### src/rtl/apb_requester.sv
// APB initiator: takes one read/write command at a time, runs SETUP/ACCESS toward a
// decoded peripheral select, and returns read data plus error status on a response port.
module apb_requester #(
  parameter int unsigned AddrWidth     = 32,
  parameter int unsigned DataWidth     = 32,
  parameter int unsigned NumSel        = 4,
  parameter int unsigned SelLsb        = 12,
  parameter int unsigned TimeoutCycles = 16
) (
  input  logic                 clk,
  input  logic                 reset,
  input  logic                 cmdValid,
  output logic                 cmdReady,
  input  logic                 cmdWrite,
  input  logic [AddrWidth-1:0] cmdAddr,
  input  logic [DataWidth-1:0] cmdWData,
  output logic                 rspValid,
  input  logic                 rspReady,
  output logic [DataWidth-1:0] rspRData,
  output logic                 rspErr,
  output logic [NumSel-1:0]    sel,
  output logic                 enable,
  output logic                 write,
  output logic [AddrWidth-1:0] addr,
  output logic [DataWidth-1:0] wData,
  input  logic [DataWidth-1:0] rData,
  input  logic                 ready,
  input  logic                 subErr
);

  localparam int unsigned IdxWidth = (NumSel > 1) ? $clog2(NumSel) : 1;
  localparam int unsigned CntWidth = (TimeoutCycles > 1) ? $clog2(TimeoutCycles) : 1;

  typedef enum logic [1:0] {IDLE, SETUP, ACCESS, RESP} state_t;

  state_t               state, state_n;
  logic [IdxWidth-1:0]  idx;
  logic                 idx_ok;
  logic [CntWidth-1:0]  cnt, cnt_n;
  logic                 timeout_hit;
  logic                 cmd_ready_n, rsp_valid_n, rsp_err_n, enable_n, write_n;
  logic [DataWidth-1:0] rsp_rdata_n, wdata_n;
  logic [AddrWidth-1:0] addr_n;
  logic [NumSel-1:0]    sel_n;

  // Select index decode; a single peripheral always decodes to index 0.
  assign idx         = (NumSel == 1) ? '0 : cmdAddr[SelLsb +: IdxWidth];
  assign idx_ok      = (32'(idx) < NumSel);
  assign timeout_hit = (TimeoutCycles != 0) && (cnt == CntWidth'(TimeoutCycles - 1));

  always_ff @(posedge clk or posedge reset) begin
    if (reset) begin
      state    <= IDLE;
      cnt      <= '0;
      cmdReady <= 1'b1;
      rspValid <= 1'b0;
      rspRData <= '0;
      rspErr   <= 1'b0;
      sel      <= '0;
      enable   <= 1'b0;
      write    <= 1'b0;
      addr     <= '0;
      wData    <= '0;
    end else begin
      state    <= state_n;
      cnt      <= cnt_n;
      cmdReady <= cmd_ready_n;
      rspValid <= rsp_valid_n;
      rspRData <= rsp_rdata_n;
      rspErr   <= rsp_err_n;
      sel      <= sel_n;
      enable   <= enable_n;
      write    <= write_n;
      addr     <= addr_n;
      wData    <= wdata_n;
    end
  end

  // Next state and next registered outputs.
  always_comb begin
    state_n     = state;
    cnt_n       = cnt;
    cmd_ready_n = cmdReady;
    rsp_valid_n = rspValid;
    rsp_rdata_n = rspRData;
    rsp_err_n   = rspErr;
    sel_n       = sel;
    enable_n    = enable;
    write_n     = write;
    addr_n      = addr;
    wdata_n     = wData;
    unique case (state)
      IDLE: begin
        if (cmdValid) begin
          cmd_ready_n = 1'b0;
          write_n     = cmdWrite;
          addr_n      = cmdAddr;
          wdata_n     = cmdWData;
          if (idx_ok) begin
            state_n = SETUP;
            sel_n   = NumSel'(1) << idx;
          end else begin
            state_n     = RESP;
            rsp_valid_n = 1'b1;
            rsp_err_n   = 1'b1;
            rsp_rdata_n = '0;
          end
        end
      end
      SETUP: begin
        state_n  = ACCESS;
        enable_n = 1'b1;
        cnt_n    = '0;
      end
      ACCESS: begin
        // A ready on the last allowed cycle still completes normally.
        if (ready || timeout_hit) begin
          state_n     = RESP;
          sel_n       = '0;
          enable_n    = 1'b0;
          rsp_valid_n = 1'b1;
          if (ready) begin
            rsp_err_n   = subErr;
            rsp_rdata_n = write ? '0 : rData;
          end else begin
            rsp_err_n   = 1'b1;
            rsp_rdata_n = '0;
          end
        end else begin
          cnt_n = cnt + CntWidth'(1);
        end
      end
      RESP: begin
        if (rspReady) begin
          state_n     = IDLE;
          rsp_valid_n = 1'b0;
          rsp_rdata_n = '0;
          rsp_err_n   = 1'b0;
          cmd_ready_n = 1'b1;
        end
      end
      default: state_n = IDLE;
    endcase
  end

endmodule

### config.mk
export PLATFORM = ihp-sg13g2
export DESIGN_NAME = apb_requester
export DESIGN_NICKNAME = d
export VERILOG_FILES = /design/src/rtl/apb_requester.sv
export SDC_FILE = /design/constraint.sdc
export NUM_CORES = 1
export LEC_CHECK = 0
export ABC_AREA = 1
export BUFFER_PORTS_ARGS = -buffer_cell sg13g2_buf_2
export CELL_PAD_IN_SITES_DETAIL_PLACEMENT = 1
export CELL_PAD_IN_SITES_GLOBAL_PLACEMENT = 1
export CORE_ASPECT_RATIO = 1.4
export CORE_MARGIN = 20
export CORE_UTILIZATION = 43
export DETAILED_ROUTE_END_ITERATION = 12
export HOLD_SLACK_MARGIN = 0.03
export PLACE_DENSITY_LB_ADDON = 0.25
export SETUP_SLACK_MARGIN = 0.5
export SYNTH_ARGS = -nofsm -noshare
export SYNTH_HDL_FRONTEND = slang
export SYNTH_SLANG_ARGS = --single-unit
### constraint.sdc
create_clock -name clk -period 3.25 [get_ports clk]
set_input_delay 0.1625 -clock clk [delete_from_list [all_inputs] [get_ports clk]]
set_output_delay 0.1625 -clock clk [all_outputs]
set_load 0.03 [all_outputs]
==> results of run 1 <==
==> logic make-up (layout without fill, tap and decap cells) <==
family | Yosys count | in the layout | synth area share, %
buffers and inverters | 28 | 303 | 3.83
AND/OR/NAND/NOR | 160 | 160 | 18.3
flip-flops | 111 | 111 | 63.8
AO/OA/AOI/OAI | 6 | 6 | 0.660
multiplexers | 63 | 63 | 13.4
==> sequential cells by signal, indices dropped and copies added, names as in the netlist <==
register / count
rspErr: 1
addr: 32
wData: 32
cmdReady: 1
rspValid: 1
cnt: 4
sel: 4
write: 1
state: 2
rspRData: 32
enable: 1
==> per-stage QoR <==
step / power [mW] / cells / cell area [µm²] / util, %
floorplan: 4.31 / 368 / 8520 / -
global placement: 4.98 / 599 / 10400 / 54.2
detailed placement: 5.04 / 599 / 10400 / 54.2
CTS: 6.18 / 640 / 11600 / 60.0
global route: 6.40 / 643 / 11600 / 60.3
finish: 6.13 / 643 / 11600 / 60.3
==> layout make-up <==
class | instances | area, µm²
clock buffers | 17 | 749
clock inverters | 1 | 5.44
fillers | 1157 | 7650
inverters | 13 | 81.6
multi-input cells | 229 | 2760
flip-flops and latches | 111 | 5440
repair buffers | 272 | 2590
==> power breakdown <==
part,internal (mW),switching (mW)
Clock,0.738,0.375
Combinational,0.786,1.20
Sequential,2.77,0.260
==> worst register-to-register path, stage delays in order (launching register included) <==
cell	delay [ns]
sg13g2_dfrbpq_1	0.23
sg13g2_inv_4	0.05
sg13g2_nor2_2	0.09
sg13g2_nand3_1	0.28
sg13g2_nand2_2	0.20
sg13g2_buf_1	0.24
sg13g2_buf_1	0.25
sg13g2_nand2_2	0.09
sg13g2_nand2_2	0.04
==> path summary, 6_finish.rpt <==
kind	startpoint	end	slack, ns	cells past startpoint
max	state[1]	rspRData[1]	1.66	8
min	rData[31]	rspRData[31]	0.04	3
max reg2reg	state[1]	rspRData[1]	1.66	8
min reg2reg	cmdReady	cmdReady	0.29	2
max in group asynchronous	reset	rspRData[18]	2.23	6
min in group asynchronous	reset	addr[21]	0.32	3
==> routing by layer <==
metal   part of all wire (%)  GRT usage (%)
Metal2                    55           21.6
Metal3                    45           13.2
Metal4                  0.78              0
Metal5                     0              0
==> placed cells by master (no fill, tap or decap) <==
| cell type | Yosys | layout |
|---|---|---|
| sg13g2_buf_2 | 5 | 207 |
| sg13g2_dfrbpq_1 | 111 | 111 |
| sg13g2_nand2_2 | 93 | 93 |
| sg13g2_mux2_1 | 63 | 63 |
| sg13g2_buf_1 | 0 | 39 |
| sg13g2_nand2_1 | 38 | 38 |
| sg13g2_dlygate4sd3_1 | 0 | 26 |
| sg13g2_buf_16 | 0 | 16 |
| sg13g2_inv_1 | 11 | 12 |
| sg13g2_nand3_1 | 12 | 12 |
| sg13g2_nor3_1 | 6 | 6 |
| sg13g2_nor2_1 | 5 | 5 |
| sg13g2_a21oi_1 | 3 | 3 |
| sg13g2_inv_4 | 2 | 2 |
| sg13g2_o21ai_1 | 2 | 2 |
| sg13g2_nor2b_2 | 1 | 1 |
| sg13g2_nor2_2 | 1 | 1 |
| sg13g2_nor3_2 | 1 | 1 |
| sg13g2_nand2b_1 | 1 | 1 |
| sg13g2_and2_1 | 1 | 1 |
| sg13g2_a22oi_1 | 1 | 1 |
| sg13g2_nand4_1 | 1 | 1 |
| sg13g2_buf_8 | 6 | 1 |
==> what timing repair did <==
| action | CTS | global route |
|---|---|---|
| hold endpoints to repair | 23 | 3 |
| setup buffers | 0 | 0 |
| hold buffers | 23 | 3 |
==> tab_implementation.tex, run 1 <==
\begin{tabular}{lr}
\hline
Metric & Value \\
\hline
\multicolumn{2}{l}{\textbf{Yosys}} \\
\quad Post-synthesis cell type with the largest combined area & sg13g2\_dfrbpq\_1 \\
\quad Avg Inst Size Synth & 23.2 µm² \\
\quad Count of synthesis-stage warnings from yosys & 1 \\
\quad Number of different library cells in the post-synthesis netlist & 21 \\
\quad Top cell types by occurrence after synthesis & 111 x sg13g2\_dfrbpq\_1, 93 x sg13g2\_nand2\_2, 63 x sg13g2\_mux2\_1 \\
\quad Synth Register Bits & 111 \\
\quad Most instantiated library cell after synthesis & sg13g2\_dfrbpq\_1 \\
\quad Synthesized area & 0.00852 mm² \\
\quad Ranking of synthesized cells by area & sg13g2\_dfrbpq\_1 64\%, sg13g2\_mux2\_1 13\%, sg13g2\_nand2\_2 12\% \\
\quad Most used flip-flop cell after synthesis & sg13g2\_dfrbpq\_1 \\
\quad Synthesized netlist net count & 471 \\
\quad Share of the synthesized area in the top cell type & 63.8\% \\
\quad Cells after synthesis & 368 \\
\quad Share of synthesized area occupied by flip-flops and latches & 63.8\% \\
\multicolumn{2}{l}{\textbf{Floorplan}} \\
\quad Total number of placement rows & 43 \\
\quad I/O pin cnt & 208 \\
\quad Core region area & 0.0193 mm² \\
\quad Die Y & 207 µm \\
\quad Width of the die & 159 µm \\
\quad Die outline area & 0.0328 mm² \\
\quad Number of well taps & 0 \\
\quad Initial cell density of the core & 44.2\% \\
\multicolumn{2}{l}{\textbf{Clock tree}} \\
\quad Worst-case clock buffer depth & 2 \\
\quad CTS sink count & 111 \\
\quad CTS Buf Count & 17 \\
\quad Clk Tree Root Cell & sg13g2\_buf\_8 \\
\quad Clock insertion delay at the later pin of the skew report & 0.30 ns \\
\quad Clock tree from TritonCTS & done \\
\quad Maximum level of the CTS H-tree & 4 \\
\quad Post-cts repair resize count & 0 \\
\quad Clock-pin slew of the registers on the worst-case setup and hold paths & 0.03 ns \\
\multicolumn{2}{l}{\textbf{Power and ir drop}} \\
\quad Static Leakage & 522 nW \\
\quad Power per standard cell area & 527 mW/mm² \\
\quad Worst VDD drop & 9.93 mV \\
\multicolumn{2}{l}{\textbf{STA}} \\
\quad Pins over their slew limit & 0 \\
\quad Max-fanout violation count & 1 \\
\quad Headroom to the max-slew limit & 87.1\% \\
\quad Top achievable clock speed & 628 MHz \\
\quad Minimum setup slack in the final design & 1.66 ns \\
\quad Setup repair after global routing missed its margin & false \\
\quad Slew of the pin with the lowest slew margin & 0.323 ns \\
\quad Period utilization & 49.0\% \\
\quad Setup TNS Final & 0 ns \\
\quad Clock Skews & 0.00252 ns \\
\quad Endpoints failing hold & 0 \\
\quad Final setup violating endpoints & 0 \\
\quad Final period demand of the worst path & 1.59 ns \\
\quad Worst-case hold slack & 0.0404 ns \\
\multicolumn{2}{l}{\textbf{Final layout}} \\
\quad Antenna diode count & 0 \\
\quad Fraction of layout cells with a size suffix above 1 & 50.1\% \\
\quad Net count, final & 747 \\
\quad Layout-stage area growth over the synthesis result & 36.3\% \\
\multicolumn{2}{l}{\textbf{GRT}} \\
\quad Global Route Usage Sum & 8.42\% \\
\quad Pin count of the biggest net entering global routing & 17 \\
\quad Total overflow reported by the global router & 0 \\
\quad Initial antenna violation count & 0 \\
\quad Wire length of the first global-routing pass & 30,200 µm \\
\quad Vias in the first global route & 4,002 \\
\multicolumn{2}{l}{\textbf{Worst hold path}} \\
\quad Min-Delay Path Class & input port to flip-flop \\
\multicolumn{2}{l}{\textbf{Routing}} \\
\quad Total number of vias & 3,527 \\
\quad Average wire per cell in the routed design & 31.5 µm \\
\quad Antenna Nets Post-Route & 0 \\
\quad Via/cell ratio & 5.49 \\
\quad Metal2 wire length & 11,100 µm \\
\quad Metal4 wire len & 159 µm \\
\quad Detailed Route Iter0 Violations & 111 \\
\quad Drt first pass iters & 4 \\
\quad Total DRC errors in the routed layout & 0 \\
\quad Metal3 routed wirelength & 9050 µm \\
\quad Aggregate routed wire length & 20,300 µm \\
\multicolumn{2}{l}{\textbf{Worst setup path}} \\
\quad Critical setup path kind & flip-flop to flip-flop \\
\quad Delay of the slowest critical-path stage & 0.28 ns \\
\quad Crit-path max FO & 8 \\
\quad Data arrival, critical path & 1.77 ns \\
\quad Kind of cell adding the most delay to the critical path & simple AND/OR/NAND/NOR gates \\
\quad Cell chain of the critical path & inv\_4 -> nor2\_2 -> nand3\_1 -> nand2\_2 -> buf\_1 -> buf\_1 -> nand2\_2 -> nand2\_2 \\
\quad Most used cell along the critical path & sg13g2\_nand2\_2 \\
\quad Cell at the slowest stage of the critical path & sg13g2\_nand3\_1 \\
\quad Element type at the critical path start & flip-flop \\
\quad Required time of the critical path & 3.43 ns \\
\quad Buffers and inverters on the worst path & 3 \\
\quad CP endpoint kind & flip-flop \\
\multicolumn{2}{l}{\textbf{Placement}} \\
\quad Post-detailed-placement half-perimeter wirelength & 16,300 µm \\
\quad Port Buffer Count & 207 \\
\quad Placement Setup Slack & 1.66 ns \\
\quad GP Congestion & 0.620 \\
\multicolumn{2}{l}{\textbf{Run status}} \\
\quad Violations in the final reports & fanout limit \\
\quad Result of the run & finished, violations left \\
\multicolumn{2}{l}{\textbf{Run}} \\
\quad Count of maximum capacitance violations & 0 \\
\hline
\end{tabular}
(Power assumes the default switching activity.)
==> run 2, diff against run 1 <==
--- a/config.mk
+++ b/config.mk
@@ -11,7 +11,7 @@
 export CELL_PAD_IN_SITES_GLOBAL_PLACEMENT = 1
 export CORE_ASPECT_RATIO = 1.4
 export CORE_MARGIN = 20
-export CORE_UTILIZATION = 43
+export CORE_UTILIZATION = 39
 export DETAILED_ROUTE_END_ITERATION = 12
 export HOLD_SLACK_MARGIN = 0.03
 export PLACE_DENSITY_LB_ADDON = 0.25
==> constraint.sdc (replaced) <==
create_clock -name clk -period 1.56 [get_ports clk]
set_input_delay 0.078 -clock clk [delete_from_list [all_inputs] [get_ports clk]]
set_output_delay 0.078 -clock clk [all_outputs]
set_load 0.03 [all_outputs]
==> run 2 against run 1 <==
The flow still finishes with violations (fanout limit). Sequential power rose by 110%. Register-to-register slack worse by 1.1 ns. Die area grew 7.9%. First-iteration DRC count is 36% higher. Via count up 11%. Count of clock-buffer cells in the layout stayed put. Non-clock buffer count increased by 89. Design area grew 13%. Clock power up 110%. Worst setup slack got worse by 1.1 ns. Largest power group unchanged.
==> tab_implementation.tex, run 2 (synthesized netlist as in run 1, its figures left out) <==
\begin{tabular}{lr}
\hline
Metric & Value \\
\hline
\multicolumn{2}{l}{\textbf{Floorplan}} \\
\quad Die outline area & 0.0354 mm² \\
\quad Total number of placement rows & 45 \\
\quad Initial cell density of the core & 40.3\% \\
\quad Width of the die & 165 µm \\
\quad Core region area & 0.0211 mm² \\
\quad Die Y & 215 µm \\
\quad I/O pin cnt & 208 \\
\quad Number of well taps & 0 \\
\multicolumn{2}{l}{\textbf{Worst setup path}} \\
\quad CP endpoint kind & flip-flop \\
\quad Delay of the slowest critical-path stage & 0.20 ns \\
\quad Cell at the slowest stage of the critical path & sg13g2\_dfrbpq\_1 \\
\quad Cell chain of the critical path & nor2b\_2 -> nand2\_2 -> nand3\_1 -> nand2\_2 -> buf\_8 -> buf\_8 -> nand2\_1 -> nand2\_1 \\
\quad Element type at the critical path start & flip-flop \\
\quad Logic depth of the worst register-to-register path & 8 \\
\quad Buffers and inverters on the worst path & 2 \\
\quad Required time of the critical path & 1.74 ns \\
\quad Endpoint of the worst register-to-register path & rspRData[22] \\
\quad Crit-path max FO & 8 \\
\quad Kind of cell adding the most delay to the critical path & simple AND/OR/NAND/NOR gates \\
\quad Crit. path cell count & 8 \\
\quad Start of the worst register-to-register path & cnt[2] \\
\quad Critical setup path kind & flip-flop to flip-flop \\
\quad Setup slack of the most critical reg-to-reg path & 0.54 ns \\
\quad Data arrival, critical path & 1.19 ns \\
\multicolumn{2}{l}{\textbf{STA}} \\
\quad Endpoints failing hold & 0 \\
\quad Clock Skews & 0.00743 ns \\
\quad Setup TNS Final & 0 ns \\
\quad Slew of the pin with the lowest slew margin & 0.242 ns \\
\quad Top achievable clock speed & 983 MHz \\
\quad Period utilization & 65.2\% \\
\quad Final setup violating endpoints & 0 \\
\quad Final period demand of the worst path & 1.02 ns \\
\quad Headroom to the max-slew limit & 90.3\% \\
\quad Setup repair after global routing missed its margin & true \\
\quad Pins over their slew limit & 0 \\
\quad Max-fanout violation count & 1 \\
\multicolumn{2}{l}{\textbf{Placement}} \\
\quad GP Congestion & 0.606 \\
\quad Port Buffer Count & 207 \\
\quad Post-detailed-placement half-perimeter wirelength & 16,600 µm \\
\quad Instance area at placement & 0.0106 mm² \\
\multicolumn{2}{l}{\textbf{Power and ir drop}} \\
\quad Power per standard cell area & 1010 mW/mm² \\
\quad Static Leakage & 565 nW \\
\quad Worst VDD drop & 29.1 mV \\
\multicolumn{2}{l}{\textbf{Final layout}} \\
\quad Antenna diode count & 0 \\
\quad Top flop regs & addr (32), rspRData (32), wData (32) \\
\quad Post-route design area & 0.0132 mm² \\
\quad Commonest non-fill, non-tap cells in the layout & 212 x sg13g2\_buf\_2, 107 x sg13g2\_dfrbpq\_1, 99 x sg13g2\_dlygate4sd3\_1 \\
\quad Number of filler cells placed in the layout & 1,235 \\
\quad Final standard cell utilization of the core & 62.3\% \\
\quad Fraction of layout cells with a size suffix above 1 & 48.2\% \\
\quad Register cell area after layout & 0.00545 mm² \\
\quad Area of the multi-input gates & 0.00277 mm² \\
\quad Net count, final & 836 \\
\quad Most common library cell in the layout ignoring fill and taps & sg13g2\_buf\_2 \\
\quad Layout-stage area growth over the synthesis result & 54.5\% \\
\multicolumn{2}{l}{\textbf{GRT}} \\
\quad Wire length of the first global-routing pass & 35,300 µm \\
\quad Total overflow reported by the global router & 0 \\
\quad Initial antenna violation count & 0 \\
\quad Global Route Usage Sum & 9.13\% \\
\quad Pin count of the biggest net entering global routing & 17 \\
\quad Vias in the first global route & 4,415 \\
\multicolumn{2}{l}{\textbf{Clock tree}} \\
\quad Clock tree from TritonCTS & done \\
\quad Clk Tree Root Cell & sg13g2\_buf\_8 \\
\quad CTS sink count & 111 \\
\quad Maximum level of the CTS H-tree & 4 \\
\quad Worst-case clock buffer depth & 2 \\
\quad Clock insertion delay at the later pin of the skew report & 0.30 ns \\
\quad Clock-pin slew of the registers on the worst-case setup and hold paths & 0.03 ns \\
\quad CTS Buf Count & 17 \\
\multicolumn{2}{l}{\textbf{Worst hold path}} \\
\quad Number of instances on the worst hold path & 4 \\
\quad Worst hold path startpoint & ready \\
\quad Min-Delay Path Class & input port to flip-flop \\
\quad Worst hold path endpoint & cnt[0] \\
\multicolumn{2}{l}{\textbf{Routing}} \\
\quad Total DRC errors in the routed layout & 0 \\
\quad Aggregate routed wire length & 24,200 µm \\
\quad Total number of vias & 3,927 \\
\quad Antenna Nets Post-Route & 0 \\
\quad Via/cell ratio & 5.36 \\
\quad Drt first pass iters & 4 \\
\quad Average wire per cell in the routed design & 33.1 µm \\
\quad Detailed Route Iter0 Violations & 151 \\
\multicolumn{2}{l}{\textbf{Run status}} \\
\quad Result of the run & finished, violations left \\
\quad Violations in the final reports & fanout limit \\
\multicolumn{2}{l}{\textbf{Run}} \\
\quad Count of maximum capacitance violations & 0 \\
\hline
\end{tabular}
-- run 2: cell count changes in the layout (fill, tap and decap cells not counted), sizes merged --
| cell | delta |
|---|---|
| buf | +16 |
| dlygate4sd3 | +73 |
-- run 2: how the worst max path moves through the flow --
| stage | from | endpoint | slack [ns] |
|---|---|---|---|
| finish | cnt[2] | rspRData[22] | 0.54 |
| global route | cnt[1] | rspRData[22] | 0.48 |
| CTS | cnt[0] | cnt[3] | 0.46 |
| detailed placement | state[0] | wData[30] | 0.29 |
| global placement | state[0] | wData[29] | 0.36 |
| floorplan | state[1] | rspRData[19] | 0.56 |
-- run 2: power by group --
group	switching, mW	total [mW]	internal (mW)
clock	0.804	2.34	1.54
combinational	2.64	4.59	1.95
sequential	0.570	6.35	5.78
-- run 2: worst min-delay path, cell delays in order --
cell and delay [ns]:
sg13g2_buf_2 0.06, sg13g2_inv_1 0.06, sg13g2_nand4_1 0.06, sg13g2_nand2_1 0.05
-- run 2: final cells by class --
class,instances,share of cell area (%)
repair buffers,361,31.2
multi-input cells,229,21.0
inverters,13,0.662
clock buffers,17,5.69
clock inverters,1,0.0413
flip-flops and latches,111,41.4
-- run 2: routing by layer --
metal | global-route usage (%) | up-vias | wire length (µm) | part of all wire [%]
Metal1 | - | 2014 | - | -
Metal2 | 24.4 | 1866 | 14000 | 58
Metal3 | 13.0 | 47 | 9710 | 40
Metal4 | 0.396 | 0 | 478 | 2.0
Metal5 | 0 | - | 0 | 0
-- run 2: per-stage QoR --
step                hold WS, ns  total power [mW]  setup slack (ns)  std cells
global placement          0.246              10.5             0.356        606
detailed placement        0.249              10.6             0.288        606
CTS                      0.0478              13.2             0.455        725
floorplan                 0.177              8.96             0.564        368
global route             0.0467              13.9             0.483        732
finish                   0.0495              13.3             0.542        732
-- run 2: repair_timing --
item                       4_1_cts  5_1_grt
hold buffers                    99        0
pin swaps                        2        3
setup buffers                    2        7
hold endpoints to repair       103        0
gates resized for setup         14       15
setup endpoints to repair       84       77
==> run 3, diff against run 2 <==
==> constraint.sdc (replaced) <==
create_clock -name clk -period 1 [get_ports clk]
set_input_delay 0.05 -clock clk [delete_from_list [all_inputs] [get_ports clk]]
set_output_delay 0.05 -clock clk [all_outputs]
set_load 0.03 [all_outputs]
==> run 3 against run 2 <==
The run ends with fanout limit, setup timing unresolved. Design area is 28% higher. Sequential share of layout area is 8.0 points lower. Via count is 35% higher. Clock power is 72% higher. Wire length is 62% higher.
==> tab_implementation.tex, run 3 (synthesized netlist as in run 1, its figures left out) <==
\begin{tabular}{lr}
\hline
Metric & Value \\
\hline
\multicolumn{2}{l}{\textbf{Worst setup path}} \\
\quad Buffers and inverters on the worst path & 3 \\
\quad Delay of the slowest critical-path stage & 0.20 ns \\
\quad Crit-path max FO & 7 \\
\quad Critical setup path kind & flip-flop to flip-flop \\
\quad Required time of the critical path & 1.16 ns \\
\quad Data arrival, critical path & 1.26 ns \\
\quad CP endpoint kind & flip-flop \\
\quad Cell chain of the critical path & buf\_1 -> nor2\_2 -> nand2\_2 -> buf\_8 -> buf\_16 -> mux2\_1 \\
\quad Kind of cell adding the most delay to the critical path & buffers and inverters \\
\quad Element type at the critical path start & flip-flop \\
\quad Cell at the slowest stage of the critical path & sg13g2\_dfrbpq\_2 \\
\multicolumn{2}{l}{\textbf{Final layout}} \\
\quad Number of filler cells placed in the layout & 1,070 \\
\quad Top flop regs & addr (32), rspRData (32), wData (32) \\
\quad Final standard cell utilization of the core & 79.8\% \\
\quad Register cell area after layout & 0.00564 mm² \\
\quad Area of the multi-input gates & 0.00287 mm² \\
\quad Net count, final & 980 \\
\quad Commonest non-fill, non-tap cells in the layout & 161 x sg13g2\_buf\_1, 132 x sg13g2\_buf\_8, 114 x sg13g2\_nand2\_2, 114 x sg13g2\_buf\_2, 109 x sg13g2\_dfrbpq\_2 \\
\quad Final cell count without fillers & 890 \\
\quad Layout-stage area growth over the synthesis result & 98.0\% \\
\quad Post-route design area & 0.0169 mm² \\
\quad Fraction of layout cells with a size suffix above 1 & 57.8\% \\
\quad Most common library cell in the layout ignoring fill and taps & sg13g2\_buf\_1 \\
\quad Antenna diode count & 0 \\
\multicolumn{2}{l}{\textbf{GRT}} \\
\quad Global Route Usage Sum & 12.1\% \\
\quad Pin count of the biggest net entering global routing & 17 \\
\quad Total overflow reported by the global router & 0 \\
\quad Initial antenna violation count & 0 \\
\quad Wire length of the first global-routing pass & 45,600 µm \\
\quad Vias in the first global route & 5,122 \\
\multicolumn{2}{l}{\textbf{STA}} \\
\quad Endpoints failing hold & 0 \\
\quad Pins over their slew limit & 0 \\
\quad Slew of the pin with the lowest slew margin & 0.292 ns \\
\quad Clock Skews & 0.00400 ns \\
\quad Top achievable clock speed & 910 MHz \\
\quad Final period demand of the worst path & 1.10 ns \\
\quad Minimum setup slack in the final design & -0.0993 ns \\
\quad Headroom to the max-slew limit & 88.4\% \\
\quad Final setup violating endpoints & 88 \\
\quad Max-fanout violation count & 1 \\
\quad Setup TNS Final & -2.45 ns \\
\quad Period utilization & 110\% \\
\quad Setup repair after global routing missed its margin & true \\
\multicolumn{2}{l}{\textbf{Placement}} \\
\quad Post-detailed-placement half-perimeter wirelength & 16,700 µm \\
\quad GP Congestion & 0.616 \\
\quad Placement Setup Slack & -0.0292 ns \\
\quad Port Buffer Count & 207 \\
\quad Instance area at placement & 0.0109 mm² \\
\quad Post-placement cell count & 626 \\
\multicolumn{2}{l}{\textbf{Clock tree}} \\
\quad Clock insertion delay at the later pin of the skew report & 0.30 ns \\
\quad CTS Buf Count & 17 \\
\quad Maximum level of the CTS H-tree & 4 \\
\quad Clock-pin slew of the registers on the worst-case setup and hold paths & 0.03 ns \\
\quad CTS Hold Bufs & 98 \\
\quad Clock tree from TritonCTS & done \\
\quad Worst-case clock buffer depth & 2 \\
\quad CTS sink count & 111 \\
\quad Clk Tree Root Cell & sg13g2\_buf\_8 \\
\multicolumn{2}{l}{\textbf{Worst hold path}} \\
\quad Min-Delay Path Class & input port to flip-flop \\
\multicolumn{2}{l}{\textbf{Power and ir drop}} \\
\quad Power per standard cell area & 1670 mW/mm² \\
\quad Static Leakage & 391 nW \\
\quad Worst VDD drop & 62.8 mV \\
\multicolumn{2}{l}{\textbf{Run status}} \\
\quad Violations in the final reports & fanout limit, setup timing \\
\quad Result of the run & finished, violations left \\
\multicolumn{2}{l}{\textbf{Routing}} \\
\quad Via/cell ratio & 5.96 \\
\quad Drt first pass iters & 5 \\
\quad Antenna Nets Post-Route & 0 \\
\quad Average wire per cell in the routed design & 44.0 µm \\
\quad Detailed Route Iter0 Violations & 399 \\
\quad Total DRC errors in the routed layout & 0 \\
\quad Aggregate routed wire length & 39,200 µm \\
\quad Total number of vias & 5,303 \\
\multicolumn{2}{l}{\textbf{Run}} \\
\quad Count of maximum capacitance violations & 0 \\
\multicolumn{2}{l}{\textbf{Floorplan}} \\
\quad Number of well taps & 0 \\
\quad I/O pin cnt & 208 \\
\quad Die outline area & 0.0354 mm² \\
\quad Core region area & 0.0211 mm² \\
\quad Total number of placement rows & 45 \\
\quad Die Y & 215 µm \\
\quad Width of the die & 165 µm \\
\quad Initial cell density of the core & 40.3\% \\
\hline
\end{tabular}
run 3: cell types whose count changed in the layout (fill, tap and decap cells not counted), moves of 2 or more:
cell and delta:
sg13g2_dfrbpq_2 +105, sg13g2_buf_2 -98, sg13g2_nor3_2 +3, sg13g2_a21oi_2 +2
sg13g2_nand2_2 +18, sg13g2_nand2_1 -18, sg13g2_buf_16 +13, sg13g2_dfrbpq_1 -105
sg13g2_nor3_1 -3, sg13g2_buf_4 -6, sg13g2_buf_1 +128, sg13g2_a21oi_1 -2
sg13g2_buf_8 +122
run 3: through the flow:
step / hold WS (ns) / power, mW
floorplan: 0.149 / 14.0
global placement: 0.218 / 16.7
detailed placement: 0.220 / 16.8
CTS: -0.0313 / 25.8
global route: 0.0320 / 28.9
finish: 0.0267 / 28.1
run 3: per-layer routing:
| metal | routed length (µm) | global-route usage, % | share of wire (%) | vias to the layer above |
|---|---|---|---|---|
| Metal2 | 22700 | 33.9 | 58 | 2725 |
| Metal1 | - | - | - | 2324 |
| Metal5 | 7 | 0 | 0.018 | - |
| Metal3 | 14200 | 16.1 | 36 | 252 |
| Metal4 | 2340 | 0.587 | 6.0 | 2 |
run 3: worst paths after layout:
| kind | start | slack [ns] | to | cells past startpoint |
|---|---|---|---|---|
| hold reg to reg | rspRData[11] | 0.31 | rspRData[11] | 2 |
| setup reg to reg | state[1] | -0.1 | addr[5] | 6 |
| max in group asynchronous | reset | 0.55 | wData[22] | 4 |
| setup / recovery | state[1] | -0.1 | addr[5] | 6 |
| min in group asynchronous | reset | 0.07 | rspRData[20] | 3 |
| hold / removal | cmdAddr[12] | 0.03 | sel[0] | 4 |
run 3: where the power goes:
| group | switching [mW] | internal, mW |
|---|---|---|
| clock | 1.46 | 2.56 |
| sequential | 1.50 | 9.41 |
| combinational | 5.78 | 7.40 |
run 3: repair_timing:
action,4_1_cts,5_1_grt
endpoints found under the hold margin,102,3
endpoints found under the setup margin,216,216
pin swaps,46,12
gates cloned,0,0
setup buffers,81,53
resized for setup,380,43
run 3: cell type report:
cell class	count	area share, %
Inverter	13	0.570
Clock buffer	31	5.04
Multi-Input combinational cell	229	17.0
Clock inverter	1	0.0323
Sequential cell	111	33.4
Timing Repair Buffer	505	43.9
run 3: tightest hold or removal path, cell delays in order:
cell and delay [ns]:
sg13g2_buf_2 0.07, sg13g2_nor3_2 0.05, sg13g2_nand3_1 0.06, sg13g2_nand2_1 0.05
